**config.mk**
```make
export PLATFORM = ihp-sg13g2
export DESIGN_NAME = wallace_mult_pipe_flat
export DESIGN_NICKNAME = d
export VERILOG_FILES = /design/src/rtl/wallace_mult_if.sv /design/src/rtl/wallace_mult_pipe.sv /design/src/flat_wrapper.sv
export SDC_FILE = /design/constraint.sdc
export NUM_CORES = 1
export LEC_CHECK = 0
export BUFFER_PORTS_ARGS = -buffer_cell sg13g2_buf_4
export CAP_MARGIN = 25
export CORE_MARGIN = 24
export CORE_UTILIZATION = 61
export CTS_CLUSTER_SIZE = 8
export DETAILED_ROUTE_END_ITERATION = 12
export GPL_TIMING_DRIVEN = 0
export PLACE_DENSITY = 0.86
export SETUP_SLACK_MARGIN = 0.2
export SLEW_MARGIN = 20
export SYNTH_ARGS = -nofsm -noshare
export SYNTH_HDL_FRONTEND = slang
export SYNTH_SLANG_ARGS = --single-unit
```
**constraint.sdc**
```tcl
create_clock -name clk -period 3.1 [get_ports clk]
set_input_delay 0.62 -clock clk [delete_from_list [all_inputs] [get_ports clk]]
set_output_delay 0.62 -clock clk [all_outputs]
set_load 0.05 [all_outputs]
```
**src/rtl/wallace_mult_if.sv**
```systemverilog
// Handshake bundle between an operand producer and wallace_mult_pipe.
//   in_valid/in_ready   : operand handshake (in_a, in_b, in_signed[, in_tag])
//   out_valid/out_ready : product handshake (out_p[, out_tag])
// Modports: master = operand producer / product consumer, slave = multiplier.
// Optional macro WALLACE_MULT_TAG_EN adds the in_tag/out_tag pass-through.
interface wallace_mult_if #(
    parameter int unsigned WIDTH = 8
`ifdef WALLACE_MULT_TAG_EN
    ,
    parameter int unsigned TAG_W = 4
`endif
);
    localparam int unsigned OUT_W = 2 * WIDTH;

    logic             in_valid;
    logic             in_ready;
    logic [WIDTH-1:0] in_a;
    logic [WIDTH-1:0] in_b;
    logic             in_signed;
    logic             out_valid;
    logic             out_ready;
    logic [OUT_W-1:0] out_p;

`ifdef WALLACE_MULT_TAG_EN
    logic [TAG_W-1:0] in_tag;
    logic [TAG_W-1:0] out_tag;

    modport master (
        output in_valid, in_a, in_b, in_signed, in_tag, out_ready,
        input  in_ready, out_valid, out_p, out_tag
    );
    modport slave (
        input  in_valid, in_a, in_b, in_signed, in_tag, out_ready,
        output in_ready, out_valid, out_p, out_tag
    );
`else
    modport master (
        output in_valid, in_a, in_b, in_signed, out_ready,
        input  in_ready, out_valid, out_p
    );
    modport slave (
        input  in_valid, in_a, in_b, in_signed, out_ready,
        output in_ready, out_valid, out_p
    );
`endif
endinterface

```
**src/rtl/wallace_mult_pipe.sv**
```systemverilog
// Three-stage pipelined WIDTH x WIDTH Wallace-tree multiplier with a
// per-transaction signed/unsigned mode and valid/ready on both sides.
//   clk : rising-edge clock
//   rst : asynchronous active-high reset, flushes every stage
//   bus : wallace_mult_if.slave (operands in, product out)
// S1: Baugh-Wooley partial products + one 3:2 layer; S2: reduce to sum/carry;
// S3: carry-propagate add. The stall is global: every stage loads only when
// the output register is empty or being drained.
// Optional macro WALLACE_MULT_TAG_EN carries a TAG_W tag alongside the data.
module wallace_mult_pipe #(
    parameter int unsigned WIDTH = 8
`ifdef WALLACE_MULT_TAG_EN
    ,
    parameter int unsigned TAG_W = 4
`endif
) (
    input  logic          clk,
    input  logic          rst,
    wallace_mult_if.slave bus
);
    localparam int unsigned OUT_W = 2 * WIDTH;
    // WIDTH partial-product rows plus one row holding the sign-correction constants
    localparam int unsigned ROWS  = WIDTH + 1;
    // Rows left after the single 3:2 layer done in S1
    localparam int unsigned ROWS1 = ROWS - ROWS / 3;

    typedef logic [OUT_W-1:0]           row_t;
    typedef logic [ROWS-1:0][OUT_W-1:0] rows_t;

    // Baugh-Wooley matrix: cross terms with exactly one MSB operand bit are
    // inverted in signed mode, and 1s are added at columns WIDTH and OUT_W-1.
    function automatic rows_t pp_rows(input logic [WIDTH-1:0] a,
                                      input logic [WIDTH-1:0] b,
                                      input logic             sgn);
        rows_t r;
        logic  bit_v;
        r = '0;
        for (int unsigned i = 0; i < WIDTH; i++) begin
            for (int unsigned j = 0; j < WIDTH; j++) begin
                bit_v = a[j] & b[i];
                if (sgn && ((i == WIDTH - 1) != (j == WIDTH - 1))) begin
                    bit_v = ~bit_v;
                end
                r[i][i + j] = bit_v;
            end
        end
        r[WIDTH][WIDTH]     = sgn;
        r[WIDTH][OUT_W - 1] = sgn;
        return r;
    endfunction

    // One Wallace layer over the first n rows: each group of three rows goes
    // through a row of full adders (bit positions holding constant zeros
    // collapse to half adders); leftover rows pass straight through.
    function automatic rows_t csa_layer(input rows_t in_r, input int unsigned n);
        rows_t       out_r;
        row_t        x;
        row_t        y;
        row_t        z;
        int unsigned m;
        out_r = '0;
        m     = 0;
        for (int unsigned g = 0; g < ROWS / 3; g++) begin
            if (3 * g + 2 < n) begin
                x            = in_r[3 * g];
                y            = in_r[3 * g + 1];
                z            = in_r[3 * g + 2];
                out_r[m]     = x ^ y ^ z;
                out_r[m + 1] = ((x & y) | (x & z) | (y & z)) << 1;
                m            = m + 2;
            end
        end
        for (int unsigned k = 0; k < ROWS; k++) begin
            if (k >= 3 * (n / 3) && k < n) begin
                out_r[m] = in_r[k];
                m        = m + 1;
            end
        end
        return out_r;
    endfunction

    // Repeated layers until two rows remain; returns {carry, sum}.
    function automatic logic [2*OUT_W-1:0] reduce_two(input rows_t in_r,
                                                      input int unsigned n);
        rows_t       r;
        int unsigned cnt;
        r   = in_r;
        cnt = n;
        for (int unsigned l = 0; l < ROWS; l++) begin
            if (cnt > 2) begin
                r   = csa_layer(r, cnt);
                cnt = cnt - cnt / 3;
            end
        end
        return {r[1], r[0]};
    endfunction

    // Rows above ROWS1 in the S1 register are always zero and trim away.
    logic  s1_valid_q;
    rows_t s1_rows_q;
    rows_t s1_rows_d;
    logic  s2_valid_q;
    row_t  s2_sum_q;
    row_t  s2_carry_q;
    row_t  s2_sum_d;
    row_t  s2_carry_d;
    logic  out_valid_q;
    row_t  out_p_q;
    row_t  out_p_d;
    logic  adv;

    // Global pipeline enable
    assign adv = !out_valid_q || bus.out_ready;

    // Stage logic feeding each register bank
    always_comb begin
        s1_rows_d              = csa_layer(pp_rows(bus.in_a, bus.in_b, bus.in_signed), ROWS);
        {s2_carry_d, s2_sum_d} = reduce_two(s1_rows_q, ROWS1);
        out_p_d                = s2_sum_q + s2_carry_q;
    end

    // Data and valid pipeline
    always_ff @(posedge clk or posedge rst) begin
        if (rst) begin
            s1_valid_q  <= 1'b0;
            s1_rows_q   <= '0;
            s2_valid_q  <= 1'b0;
            s2_sum_q    <= '0;
            s2_carry_q  <= '0;
            out_valid_q <= 1'b0;
            out_p_q     <= '0;
        end else if (adv) begin
            s1_valid_q  <= bus.in_valid;
            s1_rows_q   <= s1_rows_d;
            s2_valid_q  <= s1_valid_q;
            s2_sum_q    <= s2_sum_d;
            s2_carry_q  <= s2_carry_d;
            out_valid_q <= s2_valid_q;
            out_p_q     <= out_p_d;
        end
    end

`ifdef WALLACE_MULT_TAG_EN
    logic [TAG_W-1:0] s1_tag_q;
    logic [TAG_W-1:0] s2_tag_q;
    logic [TAG_W-1:0] out_tag_q;

    // Tag rides alongside the data through every stage
    always_ff @(posedge clk or posedge rst) begin
        if (rst) begin
            s1_tag_q  <= '0;
            s2_tag_q  <= '0;
            out_tag_q <= '0;
        end else if (adv) begin
            s1_tag_q  <= bus.in_tag;
            s2_tag_q  <= s1_tag_q;
            out_tag_q <= s2_tag_q;
        end
    end

    assign bus.out_tag = out_tag_q;
`endif

    assign bus.in_ready  = adv;
    assign bus.out_valid = out_valid_q;
    assign bus.out_p     = out_p_q;

endmodule

```
**src/flat_wrapper.sv**
```systemverilog
// flat-port wrapper written by rule: the top's interface ports become plain ports
module wallace_mult_pipe_flat 
#(
    parameter int unsigned WIDTH = 8

)
  (clk, rst, bus_in_valid, bus_in_a, bus_in_b, bus_in_signed, bus_out_ready, bus_in_ready, bus_out_valid, bus_out_p);
  wallace_mult_if #(.WIDTH(WIDTH)) bus_i ();
  input  logic clk;
  input  logic rst;
  input wire logic [$bits(bus_i.in_valid)-1:0] bus_in_valid;
  input wire logic [$bits(bus_i.in_a)-1:0] bus_in_a;
  input wire logic [$bits(bus_i.in_b)-1:0] bus_in_b;
  input wire logic [$bits(bus_i.in_signed)-1:0] bus_in_signed;
  input wire logic [$bits(bus_i.out_ready)-1:0] bus_out_ready;
  output wire logic [$bits(bus_i.in_ready)-1:0] bus_in_ready;
  output wire logic [$bits(bus_i.out_valid)-1:0] bus_out_valid;
  output wire logic [$bits(bus_i.out_p)-1:0] bus_out_p;
  assign bus_i.in_valid = bus_in_valid;
  assign bus_i.in_a = bus_in_a;
  assign bus_i.in_b = bus_in_b;
  assign bus_i.in_signed = bus_in_signed;
  assign bus_i.out_ready = bus_out_ready;
  assign bus_in_ready = bus_i.in_ready;
  assign bus_out_valid = bus_i.out_valid;
  assign bus_out_p = bus_i.out_p;
  wallace_mult_pipe #(.WIDTH(WIDTH)) u_core (.clk(clk), .rst(rst), .bus(bus_i));
endmodule
```
# Word-level counts from Yosys, hierarchy flattened
# Cells that the tools add are included.
# op_classes
bitwise	127
add_sub_neg	1
n_mux	14
n_reduce_logical	2
# ops
op	n
15-bit OR	14
15-bit bitwise AND	12
16-bit XOR	8
1-bit bitwise AND	64
16-bit adder	1
15-bit by 16-bit XOR with 16-bit output	1
16-bit by 10-bit XOR with 16-bit output	1
16-bit by 13-bit XOR with 16-bit output	1
14-bit by 15-bit bitwise AND with 15-bit output	1
15-bit by 9-bit bitwise AND with 15-bit output	1
14-bit by 15-bit XOR with 15-bit output	1
14-bit by 9-bit bitwise AND with 14-bit output	1
1-bit 2-to-1 mux	14
1-bit inverter	14
11-bit by 13-bit bitwise AND with 13-bit output	1
12-bit by 13-bit bitwise AND with 13-bit output	1
11-bit by 12-bit bitwise AND with 12-bit output	1
11-bit by 12-bit XOR with 12-bit output	1
8-bit by 10-bit bitwise AND with 10-bit output	1
9-bit by 10-bit bitwise AND with 10-bit output	1
8-bit by 9-bit bitwise AND with 9-bit output	1
8-bit by 9-bit XOR with 9-bit output	1
1-bit zero test	1
1-bit logical OR	1
# word_totals
reg_bits	143
wordCells	156
out_inout_bits	18
inputBits	21

# Logic depth before layout (Yosys ltp)
# Gate-level depths: netlist (run 1).
# logic_depth
depth_word	9
mapped_depth	8
ltp_nobuf	7

# Worst setup path before layout (run 1)
# Ideal clock, no wire load.
# synth_path
path_kind	in2out
from	in bus_out_ready
to	out bus_in_ready
stages	4
slack_ps	1372
arrival_time_ps	1108
path_cell_list	nor2b_1 -> inv_2 -> buf_4 -> buf_1
# synth_via
elab_chain_cells	1
# synth_lines
element	line_no	rtl
start: declaration	flat_wrapper.sv:15	input wire logic [$bits(bus_i.out_ready)-1:0] bus_out_ready;
1-bit logical OR	wallace_mult_pipe.sv:113	assign adv = !out_valid_q || bus.out_ready;
end: declaration	flat_wrapper.sv:16	output wire logic [$bits(bus_i.in_ready)-1:0] bus_in_ready;
# No other way between the ends.

# Worst setup path after layout (run 1)
# Same ends and word-level chain as after synthesis.

==> results of run 1 <==
-- Yosys cell counts, drive strengths merged --
cell type	instances
xor2	22
buf	52
o21ai	81
and4	2
a221oi	7
or3	1
and2	12
or2	12
nor2b	3
xnor2	103
nand4	3
inv	24
nor4	3
nor2	57
a22oi	7
nand2	123
a21oi	60
nand2b	4
dfrbpq	99
mux2	20
nor3	13
a21o	15
nand3	11
-- report_power, final --
group	switching, mW	internal, mW
clock	0.326	0.402
sequential	0.185	2.26
combinational	1.11	0.791
-- logic make-up after synthesis --
group	count (synthesis)
flops	99
mux	20
compound gates	170
xor+xnor	125
buf+inv	76
simple gates	244
-- per-stage QoR --
stage / hold WS, ns / std cells / setup TNS (ns) / power [mW] / util, %
2_1_floorplan: 0.262 / 734 / 0 / 3.82 / -
3_3_place_gp: 0.271 / 756 / -4.71 / 4.21 / 64.4
3_5_place_dp: 0.278 / 795 / 0 / 4.32 / 66.0
4_1_cts: 0.291 / 825 / 0 / 5.06 / 68.6
5_1_grt: 0.310 / 825 / 0 / 5.33 / 68.6
6_report: 0.287 / 825 / 0 / 5.07 / 68.6
-- flip-flops by register name, summed over array words and instances, names as in the netlist --
| signal | cells |
|---|---|
| u_core.bus.out_p | 16 |
| u_core.bus.out_valid | 1 |
| u_core.s1_rows_q | 53 |
| u_core.s1_valid_q | 1 |
| u_core.s2_carry_q | 11 |
| u_core.s2_sum_q | 16 |
| u_core.s2_valid_q | 1 |
-- per-layer routing --
metal	wire [um]	GRT usage (%)	part of all wire, %
Metal2	11500	24.0	50
Metal3	9890	14.5	43
Metal4	1560	0.508	6.8
Metal5	13	0	0.057
-- how the worst max path moves through the flow --
stage / startpoint / to / slack (ns) / cells after the start
floorplan: rst / u_core.bus.out_p[0] / 0.57 / 1
global placement: rst / u_core.s1_rows_q[58] / -0.07 / 2
detailed placement: bus_out_ready / bus_in_ready / 0.50 / 9
CTS: bus_out_ready / bus_in_ready / 0.49 / 9
global route: bus_out_ready / bus_in_ready / 0.39 / 9
finish: bus_out_ready / bus_in_ready / 0.50 / 9
-- cell type report --
cell class	count	area [um^2]	area share [%]
repair buffers	61	602	4.92
plain buffers	52	426	3.48
clock inverters	13	70.8	0.578
inverters	24	132	1.08
flip-flops and latches	99	4850	39.6
clock buffers	17	392	3.20
multi-input cells	559	5760	47.1
==> flow_summary.json, run 1 <==
{
  "synth.area.mux_share_pct": 3.25,
  "num-nets-final": 835,
  "grt_pass1_wl_um": 36200,
  "vias": 5434,
  "synthSimpleGateAreaFrac_pct": 17.3,
  "path_class": "input pin to output port",
  "worstPathMaxFanout": 8,
  "min_from": "u_core.s2_valid_q",
  "wl_um": 22900,
  "fanout_violations": 1,
  "hold_class": "flop to flop",
  "insertion_delay_ns": 0.34,
  "rsz0062_at_grt": "no",
  "crit_buf_inv": 8,
  "min_period_ns": 2.60,
  "synth_nets": 755,
  "cts_setup_buffers": 0,
  "synth.distinct_cells": 30,
  "pwr_density_cell_nw_per_um2": 415,
  "crit_top_cell": "buf_1",
  "syn_inst": 734,
  "yosys.area.top_type": "dfrbpq_1",
  "drive_above_1_share_pct": 6.55,
  "antenna_cells": 0,
  "cts.htree.levels": 4,
  "violations": "max-fanout violations",
  "drv_cap": 0,
  "max_freq_mhz": 384,
  "grt.total_usage_pct": 9.47,
  "irDropWorstVdd_uv": 3990,
  "finish.instance_area_um2": 12200,
  "nFillCells": 873,
  "grt_overflow": 0,
  "cp_slowest_cell": "buf_1",
  "drv_slew": 0,
  "pin_count": 39,
  "dieArea_um2": 33600,
  "area_growth_pct": 9.53,
  "slew_headroom_pct": 84.1,
  "synth_comb_area_leader": "simple AND/OR/NAND/NOR gates",
  "cts_max_path_buffers": 2,
  "die_h_um": 183,
  "final_common_cell": "nand2_1",
  "wl_per_cell_um": 27.8,
  "drt_first_iter_violations": 375,
  "slowest_delay_ns": 0.24,
  "gp_congestion": 0.509,
  "start_kind": "input pin",
  "synth.top_cell.area_share_pct": 43.4,
  "synth-seq-cells": 99,
  "synth_compound_area_share_pct": 14.7,
  "antenna_found_initial": 0,
  "worstPathCellList": "buf_4, nor2b_1, inv_2, buf_1, buf_4, buf_1, buf_1, buf_1, buf_4",
  "tap_cells": 0,
  "post-route-drc-count": 0,
  "grt_pass1_vias": 5393,
  "syn_area_um2": 11200,
  "holdPathStages": 1,
  "hold_violations": 0,
  "via_per_inst": 6.59,
  "dieWidth_um": 183,
  "synth_area_leaders": "dfrbpq_1 43%, xnor2_1 13%, nand2_1 7.9%",
  "critPathCaptureType": "output port",
  "grt_max_degree": 17,
  "cp.arrival_ns": 1.98,
  "r2r-start": "u_core.bus.out_valid",
  "cts_buffers": 17,
  "crit_family": "buffers and inverters",
  "fp-row-count": 35,
  "start_util_pct": 62.6,
  "worst_slew_pin_slew_ns": 0.398,
  "setup_violations": 0,
  "io_buffer_count": 22,
  "reg2reg_depth": 8,
  "yosysSeqAreaShare_pct": 43.4,
  "antenna_left": 0,
  "r2r_end": "u_core.s2_carry_q[9]",
  "hpwl_um": 17500,
  "core_um2": 17800,
  "cts_root_buffer": "buf_4",
  "p_leak_nw": 420,
  "tritoncts": "done",
  "finClkSkew_ns": 0.00381,
  "path_clk_slew_ns": 0.04,
  "avgSynthCellArea_um2": 15.2,
  "cts_resized": 0,
  "placed_area_um2": 11800,
  "min_period_over_period_pct": 84.0,
  "layout_common_cells": "121 x nand2_1, 103 x xnor2_1, 99 x dfrbpq_1, 82 x buf_1, 81 x o21ai_1",
  "post-place-ws_ns": 0.499,
  "holdPathEnd": "u_core.bus.out_valid",
  "yosys_warnings": 1,
  "clock-sinks": 99,
  "synth-xor-area-share_pct": 16.2,
  "worstPathRequired_ns": 2.48,
  "r2r_slack_ns": 1.32,
  "dr.pass1.iters": 4,
  "fin_ws_ns": 0.496,
  "status": "complete, but fails checks",
  "holdBufCountCts": 0
}
Power figures use the tool's default switching activity.
==> inputs of run 2 (changes only) <==
- CORE_UTILIZATION: 61 -> 55
- PLACE_DENSITY: 0.86 -> 0.82
- clock period: 3.1 -> 2.2 ns (I/O delays scaled with it)
==> flow_summary.json, run 2 (synthesis gave the netlist of run 1 again) <==
{
  "grt_overflow": 0,
  "drv_cap": 0,
  "grt_pass1_vias": 5283,
  "antenna_found_initial": 0,
  "cts_max_path_buffers": 2,
  "largest_register": "u_core.s1_rows_q",
  "violations": "max-fanout violations",
  "cts.htree.levels": 4,
  "worst_slew_pin_slew_ns": 0.363,
  "stdcell_count": 827,
  "start_kind": "flop",
  "metal3_usage_pct": 13.3,
  "dr.pass1.iters": 5,
  "fanout_violations": 1,
  "hpwl_um": 17600,
  "layout_common_cells": "121 x nand2_1, 103 x xnor2_1, 99 x dfrbpq_1, 81 x o21ai_1, 80 x buf_1",
  "setup_violations": 0,
  "slew_headroom_pct": 85.5,
  "critical_path.startpoint": "u_core.bus.out_valid",
  "antenna_left": 0,
  "drt_first_iter_violations": 402,
  "start_util_pct": 56.2,
  "finClkSkew_ns": 0.00424,
  "finalPower_mw": 7.81,
  "largest_reg_flops": 53,
  "placed_area_um2": 11800,
  "use_metal4_pct": 0.492,
  "grt_use_metal2_pct": 22.6,
  "p_leak_nw": 535,
  "wl_um": 23500,
  "area_growth_pct": 13.0,
  "path_class": "flop to output port",
  "utilization_pct": 63.6,
  "wl_per_cell_um": 28.4,
  "gp_congestion": 0.501,
  "dieArea_um2": 36300,
  "final_common_cell": "nand2_1",
  "dieWidth_um": 191,
  "cts_buffers": 17,
  "cp.arrival_ns": 1.43,
  "hold_class": "flop to flop",
  "r2r_end": "u_core.s2_carry_q[9]",
  "die_h_um": 191,
  "worstPathMaxFanout": 8,
  "drv_slew": 0,
  "post-route-drc-count": 0,
  "clock-sinks": 99,
  "pin_count": 39,
  "cts_resized": 4,
  "r2r_slack_ns": 0.44,
  "cts_setup_buffers": 0,
  "min_period_ns": 1.87,
  "path_clk_slew_ns": 0.03,
  "dp.cells": 797,
  "grt_max_degree": 17,
  "worstPathRequired_ns": 1.76,
  "post-place-ws_ns": -0.0854,
  "hold_violations": 0,
  "drive_above_1_share_pct": 7.13,
  "holdBufCountCts": 0,
  "irDropWorstVdd_uv": 8260,
  "fin_ws_ns": 0.326,
  "grt.busiest_layer": "Metal2",
  "antenna_cells": 0,
  "min_period_over_period_pct": 85.2,
  "insertion_delay_ns": 0.30,
  "vias": 5424,
  "status": "complete, but fails checks",
  "tap_cells": 0,
  "critPathCaptureType": "output port",
  "tritoncts": "done",
  "fp-row-count": 37,
  "reg2reg_depth": 8,
  "grt.total_usage_pct": 8.82,
  "r2r-start": "u_core.bus.out_valid",
  "via_per_inst": 6.56,
  "core_um2": 19900,
  "cts_root_buffer": "buf_8",
  "finish.instance_area_um2": 12600,
  "max_freq_mhz": 534,
  "rsz0062_at_grt": "no",
  "io_buffer_count": 22,
  "grt_pass1_wl_um": 36500,
  "crit_end": "bus_in_ready",
  "pwr_density_cell_nw_per_um2": 618,
  "num-nets-final": 837
}
## run 2: worst min-delay path by stage
stage / start / to / slack, ns / cells past startpoint
floorplan: u_core.s2_sum_q[2] / u_core.s2_sum_q[2] / 0.26 / 2
global placement: u_core.s2_valid_q / u_core.bus.out_valid / 0.27 / 1
detailed placement: u_core.s2_valid_q / u_core.bus.out_valid / 0.28 / 1
CTS: u_core.s2_valid_q / u_core.bus.out_valid / 0.29 / 1
global route: u_core.bus.out_p[7] / u_core.bus.out_p[7] / 0.30 / 2
finish: u_core.s2_valid_q / u_core.bus.out_valid / 0.28 / 1
## run 2: final cells by class
type | count | area [um^2]
Buffer | 52 | 428
Clock buffer | 17 | 749
Clock inverter | 13 | 70.8
Fill cell | 992 | 7240
Inverter | 24 | 134
Multi-Input combinational cell | 559 | 5760
Sequential cell | 99 | 4850
Timing Repair Buffer | 63 | 633
## run 2: per-layer routing
metal | vias up | wire length (um) | part of all wire, %
Metal4 | 2 | 1170 | 5.0
Metal1 | 2683 | - | -
Metal5 | - | 6 | 0.026
Metal2 | 2549 | 12100 | 51
Metal3 | 190 | 10200 | 43
## run 2: per-stage QoR
stage	setup TNS [ns]	hold WS [ns]
finish	0	0.285
global placement	0	0.270
global route	0	0.299
detailed placement	-0.0854	0.281
CTS	0	0.289
floorplan	0	0.262
## run 2: critical path, cell delays in order, from the launching register on
cell	delay, ns
dfrbpq_1	0.17
nor2b_1	0.09
inv_2	0.04
buf_2	0.14
buf_4	0.15
buf_4	0.14
buf_2	0.12
buf_4	0.14
buf_4	0.14
## run 2: where the power goes
group | internal (mW) | switching [mW]
clock network | 1.11 | 0.558
registers | 3.18 | 0.267
logic | 1.12 | 1.57
total | 5.41 | 2.40
